### config.mk
export PLATFORM = ihp-sg13g2
export DESIGN_NAME = micro_tile_mux_seq_flat
export DESIGN_NICKNAME = d
export VERILOG_FILES = /design/src/rtl/micro_tile_mux_seq_if.sv /design/src/rtl/micro_tile_mux_seq.sv /design/src/flat_wrapper.sv
export SDC_FILE = /design/constraint.sdc
export NUM_CORES = 1
export LEC_CHECK = 0
export ABC_AREA = 0
export BUFFER_PORTS_ARGS = -buffer_cell sg13g2_buf_2
export CAP_MARGIN = 40
export CORE_MARGIN = 22
export CORE_UTILIZATION = 30
export DETAILED_ROUTE_END_ITERATION = 12
export PLACE_DENSITY = 0.75
export RECOVER_POWER = 100
export SYNTH_ARGS = -nofsm -noshare
export SYNTH_HDL_FRONTEND = slang
export SYNTH_SLANG_ARGS = --single-unit
### constraint.sdc
create_clock -name i_clk -period 0.9 [get_ports i_clk]
set_input_delay 0.18 -clock i_clk [delete_from_list [all_inputs] [get_ports i_clk]]
set_output_delay 0.18 -clock i_clk [all_outputs]
set_load 0.01 [all_outputs]
### src/rtl/micro_tile_mux_seq_if.sv
// Tile-side bus of the micro-tile container: broadcasts, per-tile reset/enable
// and the packed per-tile pad outputs (tile k occupies bits [8k+7:8k]).
interface micro_tile_mux_seq_if #(
    parameter int N_TILES = 8
);
    logic [7:0]           tile_ui_in;
    logic [7:0]           tile_uio_in;
    logic [N_TILES-1:0]   tile_rst_n;
    logic [N_TILES-1:0]   tile_ena;
    logic [8*N_TILES-1:0] tile_uo_out;
    logic [8*N_TILES-1:0] tile_uio_out;
    logic [8*N_TILES-1:0] tile_uio_oe;

    modport master (
        output tile_ui_in, tile_uio_in, tile_rst_n, tile_ena,
        input  tile_uo_out, tile_uio_out, tile_uio_oe
    );

    modport slave (
        input  tile_ui_in, tile_uio_in, tile_rst_n, tile_ena,
        output tile_uo_out, tile_uio_out, tile_uio_oe
    );
endinterface

### src/rtl/micro_tile_mux_seq.sv
// Micro-tile container: latches a tile index during reset, sequences that tile
// out of reset, and routes its outputs to the pads with park/resume and fault.
module micro_tile_mux_seq #(
    parameter int N_TILES    = 8,
    parameter int SEL_W      = 3,
    parameter int RST_CYCLES = 4,
    parameter int REG_OUT    = 1
) (
    input  logic                    i_clk,
    input  logic                    i_rst_n,
    input  logic                    i_ena,
    input  logic [7:0]              i_ui_in,
    input  logic [7:0]              i_uio_in,
    output logic [7:0]              o_uo_out,
    output logic [7:0]              o_uio_out,
    output logic [7:0]              o_uio_oe,
    micro_tile_mux_seq_if.master    tiles,
    output logic [SEL_W-1:0]        o_sel_active,
    output logic                    o_fault
);
    localparam int CNT_W = $clog2(RST_CYCLES + 1);

    typedef enum logic [2:0] {
        ST_RESET,
        ST_HOLD,
        ST_RUN,
        ST_PARK,
        ST_FAULT
    } state_t;

    state_t             r_state;
    state_t             w_next;
    logic [SEL_W-1:0]   r_sel;
    logic [CNT_W-1:0]   r_cnt;
    logic [CNT_W-1:0]   w_cntNext;
    logic               w_selValid;
    logic [N_TILES-1:0] w_hit;
    logic               w_live;
    logic [7:0]         w_uo;
    logic [7:0]         w_uio;
    logic [7:0]         w_oe;

    // The select keeps tracking ui_in for as long as reset is held low.
    always_ff @(posedge i_clk) begin
        if (!i_rst_n) begin
            r_state <= ST_RESET;
            r_sel   <= i_ui_in[SEL_W-1:0];
            r_cnt   <= '0;
        end else begin
            r_state <= w_next;
            r_cnt   <= w_cntNext;
        end
    end

    assign w_selValid = int'(r_sel) < N_TILES;

    always_comb begin
        w_next    = r_state;
        w_cntNext = r_cnt;
        case (r_state)
            ST_RESET: w_next = w_selValid ? ST_HOLD : ST_FAULT;
            ST_HOLD: begin
                if (r_cnt == CNT_W'(RST_CYCLES - 1)) begin
                    w_next = i_ena ? ST_RUN : ST_PARK;
                end else begin
                    w_cntNext = r_cnt + CNT_W'(1);
                end
            end
            ST_RUN:   if (!i_ena) w_next = ST_PARK;
            ST_PARK:  if (i_ena) w_next = ST_RUN;
            ST_FAULT: w_next = ST_FAULT;
            default:  w_next = ST_RESET;
        endcase
    end

    // An out-of-range select matches no tile, so every tile stays in reset.
    always_comb begin
        w_hit = '0;
        for (int k = 0; k < N_TILES; k++) begin
            w_hit[k] = (r_sel == SEL_W'(k));
        end
    end

    always_comb begin
        tiles.tile_rst_n = '0;
        tiles.tile_ena   = '0;
        if (r_state == ST_RUN || r_state == ST_PARK) begin
            tiles.tile_rst_n = w_hit;
        end
        if ((r_state == ST_HOLD || r_state == ST_RUN) && i_ena) begin
            tiles.tile_ena = w_hit;
        end
    end

    assign tiles.tile_ui_in  = i_ui_in;
    assign tiles.tile_uio_in = i_uio_in;

    // Gating with rst_n lets the combinational pads drop on the reset cycle itself.
    assign w_live = (r_state == ST_RUN) && i_rst_n;

    always_comb begin
        w_uo  = '0;
        w_uio = '0;
        w_oe  = '0;
        if (w_live) begin
            for (int k = 0; k < N_TILES; k++) begin
                if (w_hit[k]) begin
                    w_uo  = tiles.tile_uo_out[8*k +: 8];
                    w_uio = tiles.tile_uio_out[8*k +: 8];
                    w_oe  = tiles.tile_uio_oe[8*k +: 8];
                end
            end
        end
    end

    generate
        if (REG_OUT != 0) begin : g_regOut
            logic [7:0] r_uo;
            logic [7:0] r_uio;
            logic [7:0] r_oe;

            always_ff @(posedge i_clk) begin
                if (!i_rst_n) begin
                    r_uo  <= '0;
                    r_uio <= '0;
                    r_oe  <= '0;
                end else begin
                    r_uo  <= w_uo;
                    r_uio <= w_uio;
                    r_oe  <= w_oe;
                end
            end

            assign o_uo_out  = r_uo;
            assign o_uio_out = r_uio;
            assign o_uio_oe  = r_oe;
        end else begin : g_combOut
            assign o_uo_out  = w_uo;
            assign o_uio_out = w_uio;
            assign o_uio_oe  = w_oe;
        end
    endgenerate

    assign o_sel_active = r_sel;
    assign o_fault      = (r_state == ST_FAULT);
endmodule

### src/flat_wrapper.sv
// flat-port wrapper written by rule: the top's interface ports become plain ports
module micro_tile_mux_seq_flat 
#(
    parameter int N_TILES    = 8,
    parameter int SEL_W      = 3,
    parameter int RST_CYCLES = 4,
    parameter int REG_OUT    = 1
)
  (i_clk, i_rst_n, i_ena, i_ui_in, i_uio_in, o_uo_out, o_uio_out, o_uio_oe, o_sel_active, o_fault, tiles_tile_ui_in, tiles_tile_uio_in, tiles_tile_rst_n, tiles_tile_ena, tiles_tile_uo_out, tiles_tile_uio_out, tiles_tile_uio_oe);
  micro_tile_mux_seq_if #(.N_TILES(N_TILES)) tiles_i ();
  input  logic i_clk;
  input  logic i_rst_n;
  input  logic i_ena;
  input  logic [7:0] i_ui_in;
  input  logic [7:0] i_uio_in;
  output logic [7:0] o_uo_out;
  output logic [7:0] o_uio_out;
  output logic [7:0] o_uio_oe;
  output logic [SEL_W-1:0] o_sel_active;
  output logic o_fault;
  output wire logic [$bits(tiles_i.tile_ui_in)-1:0] tiles_tile_ui_in;
  output wire logic [$bits(tiles_i.tile_uio_in)-1:0] tiles_tile_uio_in;
  output wire logic [$bits(tiles_i.tile_rst_n)-1:0] tiles_tile_rst_n;
  output wire logic [$bits(tiles_i.tile_ena)-1:0] tiles_tile_ena;
  input wire logic [$bits(tiles_i.tile_uo_out)-1:0] tiles_tile_uo_out;
  input wire logic [$bits(tiles_i.tile_uio_out)-1:0] tiles_tile_uio_out;
  input wire logic [$bits(tiles_i.tile_uio_oe)-1:0] tiles_tile_uio_oe;
  assign tiles_tile_ui_in = tiles_i.tile_ui_in;
  assign tiles_tile_uio_in = tiles_i.tile_uio_in;
  assign tiles_tile_rst_n = tiles_i.tile_rst_n;
  assign tiles_tile_ena = tiles_i.tile_ena;
  assign tiles_i.tile_uo_out = tiles_tile_uo_out;
  assign tiles_i.tile_uio_out = tiles_tile_uio_out;
  assign tiles_i.tile_uio_oe = tiles_tile_uio_oe;
  micro_tile_mux_seq #(.N_TILES(N_TILES), .SEL_W(SEL_W), .RST_CYCLES(RST_CYCLES), .REG_OUT(REG_OUT)) u_core (.i_clk(i_clk), .i_rst_n(i_rst_n), .i_ena(i_ena), .i_ui_in(i_ui_in), .i_uio_in(i_uio_in), .o_uo_out(o_uo_out), .o_uio_out(o_uio_out), .o_uio_oe(o_uio_oe), .tiles(tiles_i), .o_sel_active(o_sel_active), .o_fault(o_fault));
endmodule
==> qor.yml, run 1 <==
outcome:
  status: "complete, but fails checks"
  failed_checks: "negative setup slack"
worst_hold_path:
  hold_path_class: "input pin to flip-flop"
synth:
  syn_area_per_cell_um2: 18.0
  synth_cell_type_count: 30
  syn-instance-count: 297
  ys_seq_area_frac: 0.303
  mappedNetlistArea_mm2: 0.00534
  synth_seq_cells: 33
  yosysWarnings: 1
detailed_routing:
  drtIter0Drc: 197
  route.detailed.drc: 0
  postRouteAntennaNets: 0
  vias_per_cell: 5.62
  wl_metal3_mm: 8.18
  wl_metal2_mm: 11.9
  drt_first_pass_iters: 4
  wl_metal4_um: 875
  num_vias: 3564
  totalWireLength_mm: 21.0
  wire_per_inst_um: 33.1
floorplan:
  die_w_um: 177
  io_pins: 271
  core_area_mm2: 0.0176
  n_tap_cell: 0
  die_h_um: 177
  fp-row-count: 35
  die-area_mm2: 0.0315
  floorplan.initialDensity: 0.303
clock_tree:
  clockBufferDepth: 2
  clk_latency_ps: 220
  numCtsBuffers: 9
  clk_pin_slew_ps: 40
  cts_tree: "done"
  h-tree-depth: 3
  holdBufCountCts: 0
  clock-root-buffer: "buf_4"
  clkSinkCount: 33
global_routing:
  gr-usage-metal3: 0.119
  grt_overflow: 0
  use_metal4: 0.00131
  grt_max_degree: 9
  top_usage_layer: "Metal2"
  grt_usage: 0.0870
  grt_pass1_vias: 3649
  grt_pass1_wl_mm: 29.4
  antenna_found_initial: 0
  grt_util_metal2: 0.243
pwr:
  p_leak_uw: 0.624
  power.density_mw_per_mm2: 528
  switching_share: 0.238
  clockPowerShare: 0.172
  p_seq_frac: 0.458
  p_sw_uw: 1080
  pwr-share-comb: 0.370
  peakVddDrop_v: 0.00657
  p_total_uw: 4540
  intPower_uw: 3460
sta:
  whs_ps: 153
  drv_slew: 0
  final.setup.tns_ps: -7920
  max_freq_mhz: 857
  timing.final.crit_share: 1.30
  hold_viol: 0
  post-route-min-period_ps: 1170
  finalWorstSetupSlack_ps: -267
  setup_viol: 44
  relSlewSlack: 0.919
  tightest_slew_ps: 202
  rsz0062_at_grt: "yes"
  drv_fanout: 0
  clock_skew_ps: 3.13
worst_setup_path:
  worstSetupPathType: "flip-flop to output port"
  cp-end-kind: "output port"
  cp_max_fo: 4
  start_kind: "flip-flop"
  cp.arrival_ps: 990
  worstPathRequired_ps: 720
finish:
  fin_cells: 634
  n_fill_cell: 1062
  drive_above_1_share: 0.479
  layout_common_cells: "buf_2, buf_1, tiehi, dfrbpq_1, a21oi_1"
  num-nets-final: 840
  layout_commonest_cell: "buf_2"
  antenna_cells: 0
  area_growth_pct: 61.2
placement:
  gp_congestion: 0.618
  pre_cts_slack_ps: -156
  dp_hpwl_mm: 18.0
  dp.cells: 600
  port_buffers: 244
run:
  max-cap-violations: 0
==> repair_timing <==
item | 4_1_cts | 5_1_grt
setup buffers | 15 | 7
pin swaps | 9 | 12
gates resized for setup | 40 | 16
endpoints found under the setup margin | 43 | 48
==> per-stage QoR <==
step / utilization / cell area [um2]
floorplan: - / 5660
global placement: 0.455 / 8010
detailed placement: 0.455 / 8010
CTS: 0.489 / 8600
global route: 0.489 / 8600
finish: 0.489 / 8600
==> cells in the mapped netlist, drive strengths merged <==
master / instances / area [um2]
and3: 5 / 63.5
a221oi: 13 / 189
tiehi: 1 / 7.26
nor3: 9 / 81.6
a22oi: 8 / 86.8
dfrbpq: 33 / 1620
a21oi: 33 / 305
and4: 1 / 14.5
and2: 7 / 63.5
mux4: 26 / 991
nand2b: 7 / 63.5
nand2: 30 / 221
nand3b: 2 / 25.4
a21o: 9 / 114
nor2b: 13 / 125
mux2: 26 / 472
xnor2: 1 / 14.5
inv: 7 / 38.1
buf: 41 / 640
nand3: 2 / 18.1
nor2: 15 / 112
o21ai: 8 / 72.6
==> registers in the layout, summed over array words and instances (netlist names) <==
name                 count
u_core.o_uo_out          8
u_core.r_cnt             3
u_core.o_uio_oe          8
u_core.o_sel_active      3
u_core.o_uio_out         8
u_core.r_state           3
==> metal layers <==
| layer | part of all wire | up-vias |
|---|---|---|
| Metal1 | - | 1773 |
| Metal2 | 0.57 | 1668 |
| Metal3 | 0.39 | 121 |
| Metal4 | 0.042 | 2 |
| Metal5 | 0.000048 | - |
==> layout make-up <==
class | count | area (um2) | area share
tie cells | 33 | 240 | 0.0278
clock inverters | 7 | 38.1 | 0.00443
repair buffers | 330 | 3410 | 0.397
flip-flops and latches | 33 | 1620 | 0.189
clock buffers | 9 | 131 | 0.0152
inverters | 7 | 38.1 | 0.00443
multi-input cells | 215 | 3120 | 0.363
==> power groups by stage <==
stage | Combinational, uW | Clock, uW | Sequential [uW]
global route | 1790 | 887 | 2080
CTS | 1650 | 811 | 2080
floorplan | 972 | 0 | 2110
detailed placement | 1500 | 0 | 2110
finish | 1680 | 782 | 2080
global placement | 1460 | 0 | 2110
==> critical path, cell delays in order (launching register included) <==
cell      delay, ps
dfrbpq_2        200
buf_2            90
nor2b_2         130
nand2_1          80
buf_4           100
nor3_2           70
buf_2           100
==> path summary, 6_finish.rpt <==
path	startpoint	to	slack, ps	cells after the start
setup / recovery	u_core.r_state[1]	tiles_tile_rst_n[4]	-270	6
hold / removal	i_ui_in[0]	u_core.o_sel_active[0]	150	2
setup reg to reg	u_core.o_sel_active[1]	u_core.o_uo_out[1]	-190	6
hold reg to reg	u_core.r_cnt[2]	u_core.r_cnt[2]	310	1
==> cells by family (layout without fill, tap and decap cells) <==
kind of cell / after synthesis / in the layout / synth area share
AO/OA/AOI/OAI: 71 / 71 / 0.144
XOR/XNOR: 1 / 1 / 0.00272
buffers and inverters: 48 / 353 / 0.127
flip-flops: 33 / 33 / 0.303
multiplexers: 52 / 52 / 0.274
other: 1 / 33 / 0.00136
AND/OR/NAND/NOR: 91 / 91 / 0.148
Power figures use the tool's default switching activity.
==> inputs of run 2 (changes only) <==
--- a/config.mk
+++ b/config.mk
@@ -11,8 +11,9 @@
 export CORE_MARGIN = 22
 export CORE_UTILIZATION = 30
 export DETAILED_ROUTE_END_ITERATION = 12
-export PLACE_DENSITY = 0.75
+export PLACE_DENSITY = 0.72
 export RECOVER_POWER = 100
+export SLEW_MARGIN = 20
 export SYNTH_ARGS = -nofsm -noshare
 export SYNTH_HDL_FRONTEND = slang
 export SYNTH_SLANG_ARGS = --single-unit
==> constraint.sdc (replaced) <==
create_clock -name i_clk -period 1.35 [get_ports i_clk]
set_input_delay 0.27 -clock i_clk [delete_from_list [all_inputs] [get_ports i_clk]]
set_output_delay 0.27 -clock i_clk [all_outputs]
set_load 0.1 [all_outputs]
==> run 2 against run 1 <==
The run still ends with negative setup slack unresolved. Worst hold slack improved by 110 ps. Die area unchanged. Register-to-register slack improved by 360 ps. Sequential share of layout area increased by 0.24 points. First-iteration DRC count decreased by 7.6%. Combinational power decreased by 33%. Via count decreased by 8.8%. Power decreased by 34%. Count of clock-buffer cells in the layout unchanged. Sequential cell count unchanged. Critical path type unchanged. Highest routed layer is now Metal4.
==> qor.yml, run 2 (synthesis results as in run 1) <==
sta:
  timing.final.crit_share: 1.00
  clock_skew_ps: 6.61
  drv_fanout: 0
  drv_slew: 0
  finalWorstSetupSlack_ps: -1.93
  post-route-min-period_ps: 1350
  setup_viol: 1
  tightest_slew_ps: 338
  relSlewSlack: 0.865
  hold_viol: 0
  whs_ps: 259
  max_freq_mhz: 740
  rsz0062_at_grt: "yes"
worst_setup_path:
  cp_max_fo: 4
  start_kind: "flip-flop"
  worstPathRequired_ps: 1080
  cp-end-kind: "output port"
  reg2reg_slack_ps: 170
  critPathBufInv: 3
  crit_chain: "xnor2_1 > nor3_2 > buf_1 > nand2_2 > buf_8 > nor2_2 > buf_16"
  r2r_start: "u_core.o_sel_active[0]"
  cp.arrival_ps: 1080
  r2r_cells: 5
  worstSetupPathType: "flip-flop to output port"
  cp_slowest_cell: "dfrbpq_2"
  cp_top_family: "buffers and inverters"
  r2r-end: "u_core.o_uo_out[0]"
  slowest_delay_ps: 190
floorplan:
  floorplan.initialDensity: 0.303
  core_area_mm2: 0.0176
  n_tap_cell: 0
  die_w_um: 177
  die_h_um: 177
  fp-row-count: 35
  die-area_mm2: 0.0315
  io_pins: 271
pwr:
  power.density_mw_per_mm2: 355
  peakVddDrop_v: 0.00443
  p_total_uw: 3020
  p_leak_uw: 0.637
global_routing:
  grt_pass1_wl_mm: 27.4
  grt_max_degree: 9
  antenna_found_initial: 0
  grt_overflow: 0
  grt_usage: 0.0804
  grt_pass1_vias: 3452
outcome:
  failed_checks: "negative setup slack"
  status: "complete, but fails checks"
worst_hold_path:
  min_from: "i_ui_in[1]"
  hold_path_depth: 2
  hold_path_class: "input pin to flip-flop"
  worstHoldEndpoint: "u_core.o_sel_active[1]"
finish:
  num-nets-final: 808
  drive_above_1_share: 0.503
  fin_cells: 602
  n_fill_cell: 1040
  layout_commonest_cell: "buf_2"
  fin_area_mm2: 0.00851
  area_growth_pct: 59.6
  antenna_cells: 0
  layout_common_cells: "buf_2, buf_1, tiehi, a21oi_1, dfrbpq_1"
clock_tree:
  holdBufCountCts: 0
  clockBufferDepth: 2
  cts_tree: "done"
  clkSinkCount: 33
  numCtsBuffers: 9
  clock-root-buffer: "buf_4"
  clk_latency_ps: 220
  h-tree-depth: 3
  clk_pin_slew_ps: 40
detailed_routing:
  drtIter0Drc: 182
  route.detailed.drc: 0
  wire_per_inst_um: 32.2
  vias_per_cell: 5.40
  drt_first_pass_iters: 4
  postRouteAntennaNets: 0
  num_vias: 3249
  totalWireLength_mm: 19.4
placement:
  port_buffers: 244
  dp_hpwl_mm: 17.1
  gp_congestion: 0.608
  placed_area_mm2: 0.00820
  dp.cells: 575
run:
  max-cap-violations: 0
[run 2: changes by cell type in the layout (fill, tap and decap cells not counted), sizes merged]
cell  delta
buf     -32
[run 2: layer usage]
metal   routed length, um  up-vias  track usage
Metal1                  -     1710            -
Metal2              11400     1463        0.225
Metal3               7530       76        0.111
Metal4                416        0     0.000146
Metal5                  0        -            0
[run 2: cell type report]
| cell class | instances | area (um2) | share of cell area |
|---|---|---|---|
| Timing Repair Buffer | 298 | 3320 | 0.390 |
| Clock inverter | 7 | 38.1 | 0.00447 |
| Clock buffer | 9 | 131 | 0.0153 |
| Tie cell | 33 | 240 | 0.0281 |
| Sequential cell | 33 | 1630 | 0.191 |
| Inverter | 7 | 38.1 | 0.00447 |
| Multi-Input combinational cell | 215 | 3130 | 0.367 |
[run 2: per-stage QoR]
stage	utilization	setup WS, ps	TNS, ps
floorplan	-	-201	-1050
global placement	0.466	62.7	0
detailed placement	0.466	41.2	0
CTS	0.479	-40.3	-92.5
global route	0.484	-105	-889
finish	0.484	-1.93	-1.93
[run 2: repair_timing]
item | 4_1_cts | 5_1_grt
endpoints found under the setup margin | 14 | 16
gates resized for setup | 4 | 6
setup buffers | 4 | 7
pin swaps | 3 | 9
[run 2: worst max path at each step]
stage	startpoint	to	slack, ps	cells after the start
finish	u_core.r_state[0]	tiles_tile_ena[6]	-2	7
floorplan	u_core.o_sel_active[2]	tiles_tile_rst_n[0]	-200	5
CTS	u_core.r_state[1]	tiles_tile_ena[1]	-40	6
detailed placement	i_ena	tiles_tile_ena[1]	40	7
global placement	i_ena	tiles_tile_ena[2]	60	7
global route	u_core.r_state[0]	tiles_tile_ena[0]	-110	6
[run 2: power by group]
group	switching (uW)	total, uW	internal [uW]
combinational	535	1120	582
sequential	20.5	1390	1370
clock	252	512	260
total	808	3020	2210
[run 2: worst reg2reg max path, delay by kind of cell, from the launching register on]
kind	cells	stage delay (ps)
buffers and inverters	2	410
multiplexers	1	320
flip-flops	1	210
AO/OA/AOI/OAI	1	60
AND/OR/NAND/NOR	1	50
==> inputs of run 3 (changes only) <==
--- a/config.mk
+++ b/config.mk
@@ -9,9 +9,9 @@
 export BUFFER_PORTS_ARGS = -buffer_cell sg13g2_buf_2
 export CAP_MARGIN = 40
 export CORE_MARGIN = 22
-export CORE_UTILIZATION = 30
+export CORE_UTILIZATION = 40
 export DETAILED_ROUTE_END_ITERATION = 12
-export PLACE_DENSITY = 0.72
+export PLACE_DENSITY = 0.82
 export RECOVER_POWER = 100
 export SLEW_MARGIN = 20
 export SYNTH_ARGS = -nofsm -noshare
==> run 3 against run 2 <==
The run still ends with negative setup slack unresolved. Die area decreased by 19%. Clock power about the same. Sequential cell count unchanged. Utilization increased by 14 points. Highest routed layer unchanged. Sequential power about the same. Cell area decreased by 3.6%. Clock skew increased by 0.62 ps. Final cell count decreased by 0.66%. Worst setup slack got worse by 5.6 ps.
==> qor.yml, run 3 (synthesis results as in run 1) <==
outcome:
  status: "complete, but fails checks"
  failed_checks: "negative setup slack"
finish:
  fin_cells: 598
  layout_common_cells: "buf_2, buf_1, a21oi_1, tiehi"
  layout_commonest_cell: "buf_2"
  register_area_mm2: 0.00163
  num-nets-final: 804
  antenna_cells: 0
  multiInputGateArea_mm2: 0.00311
  drive_above_1_share: 0.440
  n_fill_cell: 709
  area_growth_pct: 53.8
sta:
  rsz0062_at_grt: "yes"
  max_freq_mhz: 737
  post-route-min-period_ps: 1360
  setup_viol: 1
  timing.final.crit_share: 1.01
  drv_slew: 0
  finalWorstSetupSlack_ps: -7.52
  clock_skew_ps: 7.23
  final.setup.tns_ps: -7.52
  tightest_slew_ps: 462
  drv_fanout: 0
  relSlewSlack: 0.816
  hold_viol: 0
  whs_ps: 260
pwr:
  intPower_uw: 2180
  clockPowerShare: 0.171
  switching_share: 0.272
  p_leak_uw: 0.366
  p_seq_frac: 0.466
  power.density_mw_per_mm2: 364
  peakVddDrop_v: 0.00760
  pwr-share-comb: 0.364
  p_sw_uw: 814
floorplan:
  die-area_mm2: 0.0254
  n_tap_cell: 0
  fp-row-count: 30
  die_w_um: 160
  core_area_mm2: 0.0131
  die_h_um: 160
  floorplan.initialDensity: 0.408
  io_pins: 271
global_routing:
  grt_usage: 0.104
  grt_overflow: 0
  grt_pass1_wl_mm: 28.7
  antenna_found_initial: 0
  grt_max_degree: 9
  grt_pass1_vias: 3608
placement:
  dp_hpwl_mm: 17.7
  gp_congestion: 0.626
  port_buffers: 244
  dp.cells: 578
  pre_cts_slack_ps: 103
clock_tree:
  clock-root-buffer: "buf_4"
  holdBufCountCts: 0
  clk_pin_slew_ps: 40
  cts_tree: "done"
  clkSinkCount: 33
  h-tree-depth: 3
  clk_latency_ps: 220
  numCtsBuffers: 9
  clockBufferDepth: 2
detailed_routing:
  drtIter0Drc: 212
  drt_first_pass_iters: 5
  num_vias: 3384
  wl_metal2_mm: 11.3
  totalWireLength_mm: 20.1
  wire_per_inst_um: 33.6
  postRouteAntennaNets: 0
  wl_metal3_mm: 8.00
  vias_per_cell: 5.66
  wl_metal4_um: 808
  top_signal_layer_used: "Metal4"
  route.detailed.drc: 0
worst_setup_path:
  worstSetupPathType: "flip-flop to output port"
  worstPathRequired_ps: 1080
  r2r-end: "u_core.o_uio_out[4]"
  cp_max_fo: 4
  start_kind: "flip-flop"
  cp.arrival_ps: 1090
  r2r_cells: 6
  cp-end-kind: "output port"
  r2r_start: "u_core.o_sel_active[2]"
  reg2reg_slack_ps: 40
run:
  max-cap-violations: 0
worst_hold_path:
  min_from: "i_ui_in[2]"
  worstHoldEndpoint: "u_core.o_sel_active[2]"
  hold_path_class: "input pin to flip-flop"
  hold_path_depth: 2
[run 3: cell types whose count changed in the layout (fill, tap and decap cells not counted), sizes merged]
cell,delta
buf,-4
[run 3: area by class of cell]
type / instances / share of cell area
repair buffers: 294 / 0.368
tie cells: 33 / 0.0292
clock inverters: 7 / 0.00464
multi-input cells: 215 / 0.379
clock buffers: 9 / 0.0159
inverters: 7 / 0.00464
flip-flops and latches: 33 / 0.198
[run 3: timing repair]
| action | in CTS | in global routing |
|---|---|---|
| pin swaps | 0 | 5 |
| setup buffers | 1 | 3 |
| setup endpoints to repair | 13 | 15 |
| gates resized for setup | 6 | 6 |
| gates cloned | 0 | 0 |
[run 3: stage by stage]
step           power [uW]  area (um2)  utilization
2_1_floorplan        2290        5780            -
3_3_place_gp         2450        8030        0.614
3_5_place_dp         2480        8030        0.614
4_1_cts              3000        8240        0.631
5_1_grt              3110        8210        0.628
6_report             2990        8210        0.628
[run 3: critical path: stages (launching register included)]
cell	delay, ps
dfrbpq_2	200
xnor2_1	130
nor3_2	130
nand2b_1	90
buf_4	100
nor3_2	90
buf_8	130
[run 3: worst max path at each step]
stage | start | depth (start not counted) | endpoint
floorplan | u_core.o_sel_active[2] | 5 | tiles_tile_rst_n[0]
global placement | i_ena | 6 | tiles_tile_ena[0]
detailed placement | i_ena | 6 | tiles_tile_ena[0]
CTS | u_core.r_state[0] | 6 | tiles_tile_ena[0]
global route | u_core.r_state[1] | 6 | tiles_tile_ena[0]
finish | u_core.r_state[1] | 6 | tiles_tile_ena[0]
[run 3: power by group through the flow]
stage / combinational [uW] / sequential (uW) / clock, uW
after detailed placement: 1070 / 1410 / 0
final: 1090 / 1390 / 511
after global placement: 1050 / 1410 / 0
after CTS: 1090 / 1390 / 519
after floorplan: 796 / 1490 / 0
after global routing: 1160 / 1390 / 559
[run 3: routing by layer]
layer / track usage / vias to the layer above
Metal5: 0 / -
Metal4: 0.00391 / 0
Metal3: 0.145 / 119
Metal2: 0.284 / 1563
Metal1: - / 1702
